===== src/rtl/jstk2_spi_responder.sv =====
// jstk2_spi_responder: SPI mode-0 slave that stands in for a Pmod JSTK2 joystick.
// Snapshots X/Y/buttons at frame start and shifts them out on miso, captures
// the MOSI bytes, and decodes the SetLED command at frame end.
module jstk2_spi_responder #(
  parameter int          SYNC_STAGES = 2,
  parameter logic [7:0]  CMD_SETLED  = 8'h84,
  parameter logic        IDLE_MISO   = 1'b0
) (
  input  logic        clk,
  input  logic        reset,
  input  logic        sck,
  input  logic        cs_n,
  input  logic        mosi,
  output logic        miso,
  input  logic [15:0] x_in,
  input  logic [15:0] y_in,
  input  logic [7:0]  fs_in,
  output logic        busy,
  output logic        txn_done,
  output logic        frame_error,
  output logic [7:0]  cmd_byte,
  output logic [23:0] led_rgb,
  output logic        led_valid
);

  typedef enum logic [1:0] {S_IDLE, S_ACTIVE, S_DONE} state_t;

  localparam logic [5:0] FRAME_BITS = 6'd40;
  localparam logic [5:0] CNT_SAT    = 6'd41;

  logic [SYNC_STAGES-1:0] sck_sync, cs_sync, mosi_sync, fill;
  logic                   sck_d, cs_d, armed;
  logic                   sck_s, cs_s, mosi_s;
  logic                   sck_rise, sck_fall, cs_fall, cs_rise;

  state_t      state, state_nx;
  logic [39:0] tx_sh, tx_nx, rx_sh, rx_nx;
  logic [5:0]  bit_cnt, cnt_nx;
  logic        pend, pend_nx;
  logic        miso_nx, busy_nx, done_nx, err_nx, ledv_nx;
  logic [7:0]  cmd_nx;
  logic [23:0] led_nx;

  assign sck_s  = sck_sync[SYNC_STAGES-1];
  assign cs_s   = cs_sync[SYNC_STAGES-1];
  assign mosi_s = mosi_sync[SYNC_STAGES-1];

  assign sck_rise = sck_s & ~sck_d;
  assign sck_fall = ~sck_s & sck_d;
  // A chip-select fall only counts once cs_n has been seen truly high after
  // reset, so a frame already running at reset release is ignored.
  assign cs_fall  = armed & cs_d & ~cs_s;
  assign cs_rise  = cs_s & ~cs_d;

  // Synchronise the SPI pins, register them once more for edge detection,
  // and arm frame detection once the pipeline holds real (post-reset) data.
  always_ff @(posedge clk or negedge reset) begin
    if (!reset) begin
      sck_sync  <= '0;
      cs_sync   <= '1;
      mosi_sync <= '0;
      fill      <= '0;
      sck_d     <= 1'b0;
      cs_d      <= 1'b1;
      armed     <= 1'b0;
    end else begin
      sck_sync  <= {sck_sync[SYNC_STAGES-2:0], sck};
      cs_sync   <= {cs_sync[SYNC_STAGES-2:0], cs_n};
      mosi_sync <= {mosi_sync[SYNC_STAGES-2:0], mosi};
      fill      <= {fill[SYNC_STAGES-2:0], 1'b1};
      sck_d     <= sck_s;
      cs_d      <= cs_s;
      if (&fill && cs_s) armed <= 1'b1;
    end
  end

  // Frame state and all registered outputs.
  always_ff @(posedge clk or negedge reset) begin
    if (!reset) begin
      state       <= S_IDLE;
      tx_sh       <= '0;
      rx_sh       <= '0;
      bit_cnt     <= '0;
      pend        <= 1'b0;
      miso        <= IDLE_MISO;
      busy        <= 1'b0;
      txn_done    <= 1'b0;
      frame_error <= 1'b0;
      cmd_byte    <= '0;
      led_rgb     <= '0;
      led_valid   <= 1'b0;
    end else begin
      state       <= state_nx;
      tx_sh       <= tx_nx;
      rx_sh       <= rx_nx;
      bit_cnt     <= cnt_nx;
      pend        <= pend_nx;
      miso        <= miso_nx;
      busy        <= busy_nx;
      txn_done    <= done_nx;
      frame_error <= err_nx;
      cmd_byte    <= cmd_nx;
      led_rgb     <= led_nx;
      led_valid   <= ledv_nx;
    end
  end

  // Next-state logic: snapshot on cs_n fall, shift on sck edges, decode on cs_n rise.
  always_comb begin
    state_nx = state;
    tx_nx    = tx_sh;
    rx_nx    = rx_sh;
    cnt_nx   = bit_cnt;
    pend_nx  = pend;
    miso_nx  = miso;
    busy_nx  = busy;
    done_nx  = 1'b0;
    err_nx   = 1'b0;
    cmd_nx   = cmd_byte;
    led_nx   = led_rgb;
    ledv_nx  = 1'b0;
    case (state)
      S_IDLE: begin
        pend_nx = 1'b0;
        if (cs_fall || pend) begin
          state_nx = S_ACTIVE;
          tx_nx    = {x_in[7:0], x_in[15:8], y_in[7:0], y_in[15:8], fs_in};
          miso_nx  = x_in[7];
          cnt_nx   = '0;
          rx_nx    = '0;
          busy_nx  = 1'b1;
        end
      end
      S_ACTIVE: begin
        if (cs_rise) begin
          state_nx = S_DONE;
          busy_nx  = 1'b0;
          miso_nx  = IDLE_MISO;
          done_nx  = 1'b1;
          if (bit_cnt == FRAME_BITS) begin
            cmd_nx = rx_sh[39:32];
            if (rx_sh[39:32] == CMD_SETLED) begin
              led_nx  = rx_sh[31:8];
              ledv_nx = 1'b1;
            end
          end else begin
            err_nx = 1'b1;
          end
        end else begin
          if (sck_rise) begin
            rx_nx = {rx_sh[38:0], mosi_s};
            if (bit_cnt != CNT_SAT) cnt_nx = bit_cnt + 6'd1;
          end
          if (sck_fall) begin
            tx_nx   = {tx_sh[38:0], 1'b0};
            miso_nx = (bit_cnt >= FRAME_BITS) ? IDLE_MISO : tx_sh[38];
          end
        end
      end
      S_DONE: begin
        state_nx = S_IDLE;
        if (cs_fall) pend_nx = 1'b1;
      end
      default: state_nx = S_IDLE;
    endcase
  end

endmodule


===== config.mk =====
export PLATFORM = ihp-sg13g2
export DESIGN_NAME = jstk2_spi_responder
export DESIGN_NICKNAME = d
export VERILOG_FILES = /design/src/rtl/jstk2_spi_responder.sv
export SDC_FILE = /design/constraint.sdc
export NUM_CORES = 1
export LEC_CHECK = 0
export BUFFER_PORTS_ARGS = -buffer_cell sg13g2_buf_4
export CAP_MARGIN = 20
export CORE_UTILIZATION = 30
export DETAILED_ROUTE_END_ITERATION = 10
export GPL_ROUTABILITY_DRIVEN = 0
export HOLD_SLACK_MARGIN = 0.06
export PLACE_DENSITY = 0.48
export SYNTH_ARGS = -nofsm -noshare
export SYNTH_HDL_FRONTEND = slang
export SYNTH_SLANG_ARGS = --single-unit

===== constraint.sdc =====
create_clock -name clk -period 3.03 [get_ports clk]
set_clock_uncertainty 0.05 [all_clocks]
set_input_delay 0.303 -clock clk [delete_from_list [all_inputs] [get_ports clk]]
set_output_delay 0.303 -clock clk [all_outputs]
set_load 0.03 [all_outputs]

==> results.ini, run 1 <==
[status]
status=finished with violations
violations=fanout limit

[global_route]
gr-total-overflow=0
track_usage_pct=4.90
grt_max_degree=17
grt_first_pass_wirelength_um=29000
grt_pass1_vias=4253
antenna_found_initial=0

[worst_setup_path]
path_class=flip-flop to flip-flop
crit_path_max_fanout=8
path_delay_family=simple AND/OR/NAND/NOR gates
worstPathArrival_ns=2.07
cp_slowest_cell=nand4_1
cp-end-kind=flip-flop
cp_num_buf_inv=3
r2r_cells=7
start_kind=flip-flop
path_cells=buf_1, nand2b_1, nor3_2, nand4_1, buf_4, buf_2, mux2_1
cp.required_ns=3.22
max_stage_delay_ns=0.43
critical_path_cell_count=7

[detailed_routing]
vias_per_cell=6.03
drt_iter0_drc=101
drc_errors=0
num_vias=3616
wl_metal3_um=8730
wl_metal4_um=60
postRouteAntennaNets=0
drt-metal2-wl_um=9380
drt_wl_total_um=18200
drt-pass1-iter-count=4
wire_per_inst_um=30.3

[yosys]
synth_top_area_share_pct=60.6
synth_area_sq_um=11000
ys_types=33
synth.largest_area_cell=dfrbpq_1
ys.flop_type=dfrbpq_1
ys_top_cells_by_area=dfrbpq_1 61%, mux2_1 24%, and2_1 3.5%, buf_8 1.7%, mux2_2 1.6%
synthCells=437
ys_seq_area_share_pct=60.6
synth_fp_nets=482
yosysWarningCount=1
syn_area_per_cell_sq_um=25.2
ys_seq_elements=136

[flow_run]
cap_violations=0

[clock_network]
numCtsBuffers=49
ctsHtreeMaxLevel=5
path_clk_slew_ns=0.03
clockBufferDepth=3
cts_tree=built
cts_setup_buffers=0
root_buffer=buf_8
clkSinkCount=136
worstSkewPairLatency_ns=0.37

[placed_design]
port_buffers=81
dp_hpwl_um=13500
pre_cts_ws_ns=1.14

[die]
tapCellCount=0
core_area_sq_um=36100
dieWidth_um=226
die_area_sq_um=51300
rows=50
die_h_um=226
io_pins=82
initial_core_util_pct=30.5

[sta]
rsz0062_at_grt=false
setup_viol=0
final_hold_viol_count=0
tightestPinTransition_ns=0.477
fin_tns_setup_ns=0
relSlewSlack_pct=81.0
finalCriticalPeriod_ns=1.89
timing.final.ws_setup_ns=1.14
drv_slew=0
period_share_pct=62.2
max_freq_mhz=530
drv_fanout=1

[cells_and_area]
syn2layout_area_growth_pct=24.6
multi_input_area_sq_um=3810
drive_gt1_share_pct=24.5
regArea_sq_um=6660
fin_util_pct=37.9
diodes=0
final.fill_count=2188
layout_commonest_cell=mux2_1
nNetsFinal=639
final_cell_mix=143 x mux2_1, 136 x dfrbpq_1, 82 x buf_4

[power_and_ir_drop]
irDropWorstVdd_v=0.00561
p_total_mw=6.14
p_per_area_nw_per_um2=448
leakagePower_nw=1510

[hold_path]
hold_path_class=primary input to asynchronous set/reset pin

power by group:
group | internal (mW) | switching, mW
Combinational | 0.564 | 0.370
Sequential | 2.88 | 0.108
Clock | 1.57 | 0.642
worst paths after layout:
| check | from | to | slack [ns] |
|---|---|---|---|
| max reg2reg | state[0]$_DFFE_PN0P_ | led_rgb[5]$_DFFE_PN0P_ | 1.14 |
| min reg2reg | mosi_sync[0]$_DFF_PN0_ | mosi_sync[1]$_DFF_PN0_ | 0.14 |
| min in group clk | fs_in[0] | tx_sh[0]$_DFFE_PN0P_ | 0.13 |
| max | state[0]$_DFFE_PN0P_ | led_rgb[5]$_DFFE_PN0P_ | 1.14 |
| min | reset | cmd_byte[7]$_DFFE_PN0P_ | 0.12 |
| max in group asynchronous | reset | tx_sh[17]$_DFFE_PN0P_ | 2.00 |
metrics by stage:
stage / instances / hold WS, ns / area (sq um)
after CTS: 600 / 0.105 / 13700
final: 600 / 0.119 / 13700
after detailed placement: 540 / 0.134 / 12100
after floorplan: 437 / 0.134 / 11000
after global routing: 600 / 0.0924 / 13700
after global placement: 540 / 0.136 / 12100
cell type report:
| type | count | share of cell area [%] |
|---|---|---|
| Clock buffer | 49 | 11.0 |
| Clock inverter | 8 | 0.318 |
| Inverter | 13 | 0.517 |
| Multi-Input combinational cell | 259 | 27.8 |
| Sequential cell | 136 | 48.6 |
| Tie cell | 1 | 0.0530 |
| Timing Repair Buffer | 134 | 11.7 |
flip-flops by register name, indices dropped and copies added, names as in the netlist:
register     cells
miso             1
led_valid        1
cmd_byte         8
pend             1
fill             2
sck_sync         2
tx_sh           39
rx_sh           40
frame_error      1
armed            1
cs_sync          2
busy             1
cs_d             1
led_rgb         24
sck_d            1
txn_done         1
state            2
mosi_sync        2
bit_cnt          6
logic make-up (layout without fill, tap and decap cells):
group                  Yosys count  after routing  synth area share, %
AND/OR/NAND/NOR                 89             89                 7.72
multiplexers                   152            152                 25.2
AO/OA/AOI/OAI                   18             18                 1.70
other                            1              1               0.0660
buffers and inverters           41            204                 4.70
flip-flops                     136            136                 60.6
repair_timing:
| item | in CTS | in global routing |
|---|---|---|
| resized for setup | 0 | 0 |
| hold buffers | 3 | 0 |
| hold endpoints to repair | 3 | 0 |
routing by layer:
metal   up-vias  share of wire [%]  GRT usage (%)
Metal4        0               0.33              0
Metal3       17                 48           8.62
Metal1     1951                  -              -
Metal5        -                  0              0
Metal2     1648                 52           11.2
Yosys cell counts (2+ instances only):
master / count
mux2_1: 143
dfrbpq_1: 136
and2_1: 43
inv_1: 13
buf_1: 10
mux2_2: 9
buf_8: 8
nand2_1: 7
o21ai_1: 7
nand2b_1: 6
nor2_1: 5
a21oi_1: 4
buf_2: 4
buf_4: 4
nor2b_1: 4
nor3_1: 4
nor4_1: 4
a22oi_1: 3
nand3b_1: 3
a21o_1: 2
a221oi_1: 2
buf_16: 2
nand3_1: 2
nand4_1: 2
or2_1: 2
worst register-to-register path: stages, from the launching register on:
cell	delay [ns]
dfrbpq_1	0.22
buf_1	0.14
nand2b_1	0.24
nor3_2	0.16
nand4_1	0.43
buf_4	0.22
buf_2	0.15
mux2_1	0.15
Note: power is estimated with default switching activity, not from simulation.
==> inputs of run 2 (changes only) <==
--- a/config.mk
+++ b/config.mk
@@ -11,7 +11,7 @@
 export DETAILED_ROUTE_END_ITERATION = 10
 export GPL_ROUTABILITY_DRIVEN = 0
 export HOLD_SLACK_MARGIN = 0.06
-export PLACE_DENSITY = 0.48
+export PLACE_DENSITY = 0.49
 export SYNTH_ARGS = -nofsm -noshare
 export SYNTH_HDL_FRONTEND = slang
 export SYNTH_SLANG_ARGS = --single-unit
==> constraint.sdc (replaced) <==
create_clock -name clk -period 1.58 [get_ports clk]
set_clock_uncertainty 0.05 [all_clocks]
set_input_delay 0.158 -clock clk [delete_from_list [all_inputs] [get_ports clk]]
set_output_delay 0.158 -clock clk [all_outputs]
set_load 0.03 [all_outputs]
==> results.ini, run 2 (synthesized netlist as in run 1, its figures left out) <==
[die]
dieWidth_um=226
rows=50
die_area_sq_um=51300
core_area_sq_um=36100
die_h_um=226
tapCellCount=0
io_pins=82
initial_core_util_pct=30.5

[sta]
whs_ns=0.0708
timing.final.ws_setup_ns=0.133
max_freq_mhz=691
drv_slew=0
drv_fanout=1
final_hold_viol_count=0
setup_viol=0
finalCriticalPeriod_ns=1.45
relSlewSlack_pct=88.4
period_share_pct=91.6
tightestPinTransition_ns=0.290
rsz0062_at_grt=false
fin_tns_setup_ns=0

[clock_network]
numCtsBuffers=49
clockBufferDepth=3
clkSinkCount=136
path_clk_slew_ns=0.03
cts_tree=built
ctsHtreeMaxLevel=5
worstSkewPairLatency_ns=0.37
cts_resized=0
root_buffer=buf_8

[global_route]
grt_use_metal4_pct=0
grt_max_degree=17
grt_use_metal2_pct=11.6
track_usage_pct=5.02
grt_first_pass_wirelength_um=30000
gr-total-overflow=0
busiest_layer=Metal2
grtUsagemetal3_pct=8.72
grt_pass1_vias=4479
antenna_found_initial=0

[worst_setup_path]
worstPathArrival_ns=1.64
cp.required_ns=1.77
worstReg2RegStart=cs_sync[1]$_DFF_PN1_
crit_path_max_fanout=8
start_kind=flip-flop
path_class=flip-flop to flip-flop
critPathLaunch=cs_sync[1]$_DFF_PN1_
cp-end-kind=flip-flop

[placed_design]
place_area_sq_um=12300
dp_hpwl_um=13500
pre_cts_ws_ns=0.0848
port_buffers=81

[detailed_routing]
drt-pass1-iter-count=4
vias_per_cell=5.80
drc_errors=0
wire_per_inst_um=28.1
drt_iter0_drc=103
num_vias=3825
postRouteAntennaNets=0
drt_wl_total_um=18500

[power_and_ir_drop]
switchingPower_mw=2.16
leakagePower_nw=1480
switching_share_pct=18.1
p_comb_share_pct=16.4
p_per_area_nw_per_um2=819
clock_power_share_pct=35.4
power_frac_seq_pct=48.1
power.internal_mw=9.76
p_total_mw=11.9
irDropWorstVdd_v=0.00890

[status]
status=finished with violations
violations=fanout limit

[cells_and_area]
diodes=0
nNetsFinal=698
final.fill_count=2117
drive_gt1_share_pct=24.7
regMostFlops=rx_sh
reg_top3=rx_sh x40, tx_sh x39, led_rgb x24
final_cell_mix=143 x mux2_1, 136 x dfrbpq_1, 84 x buf_4
largest_reg_flops=40
stdcell_area_sq_um=14600
syn2layout_area_growth_pct=32.4
layout_commonest_cell=mux2_1

[flow_run]
cap_violations=0

[hold_path]
hold_path_class=primary input to flip-flop
min_from=x_in[12]

==> run 2: path summary, 6_finish.rpt <==
check / to / slack [ns] / cells past startpoint
hold reg to reg: cs_sync[1]$_DFF_PN1_ / 0.14 / 0
setup / recovery: rx_sh[7]$_DFFE_PN0P_ / 0.13 / 7
hold / removal: tx_sh[28]$_DFFE_PN0P_ / 0.07 / 3
min in group asynchronous: led_valid$_DFF_PN0_ / 0.41 / 3
setup reg to reg: rx_sh[7]$_DFFE_PN0P_ / 0.13 / 7
max in group asynchronous: rx_sh[16]$_DFFE_PN0P_ / 0.60 / 4
==> run 2: layout make-up <==
| class | instances | area, sq um | area share [%] |
|---|---|---|---|
| flip-flops and latches | 136 | 6660 | 45.8 |
| multi-input cells | 259 | 3810 | 26.2 |
| repair buffers | 193 | 2460 | 16.9 |
| clock buffers | 49 | 1500 | 10.3 |
| inverters | 13 | 70.8 | 0.486 |
| clock inverters | 8 | 43.5 | 0.299 |
| tie cells | 1 | 7.26 | 0.0498 |
==> run 2: per-layer routing <==
layer   part of all wire, %  up-vias  wire length, um
Metal1                    -     2080                -
Metal2                   52     1737             9560
Metal3                   48        8             8910
Metal4                 0.14        0               26
Metal5                    0        -                0
==> run 2: power groups by stage <==
stage / Clock (mW) / Sequential [mW] / Combinational, mW
2_1_floorplan: 0 / 5.73 / 1.59
6_report: 4.23 / 5.74 / 1.96
3_5_place_dp: 0 / 5.79 / 1.89
4_1_cts: 4.29 / 5.75 / 1.99
5_1_grt: 4.49 / 5.80 / 2.13
3_3_place_gp: 0 / 5.77 / 1.88
==> run 2: what timing repair did <==
| action | CTS | global route |
|---|---|---|
| hold buffers | 42 | 0 |
| endpoints found under the hold margin | 42 | 0 |
| endpoints found under the setup margin | 0 | 44 |
| setup buffers | 0 | 4 |
==> run 2: metrics by stage <==
stage,cells,util [%]
6_report,659,40.3
3_3_place_gp,556,34.1
2_1_floorplan,437,-
5_1_grt,659,40.3
3_5_place_dp,556,34.1
4_1_cts,655,40.2
==> run 2: critical path, stage by stage (launching register included) <==
cell,delay [ns]
dfrbpq_1,0.21
nand2b_2,0.16
a221oi_1,0.19
buf_2,0.13
nand2b_1,0.11
buf_4,0.14
buf_1,0.14
mux2_1,0.18
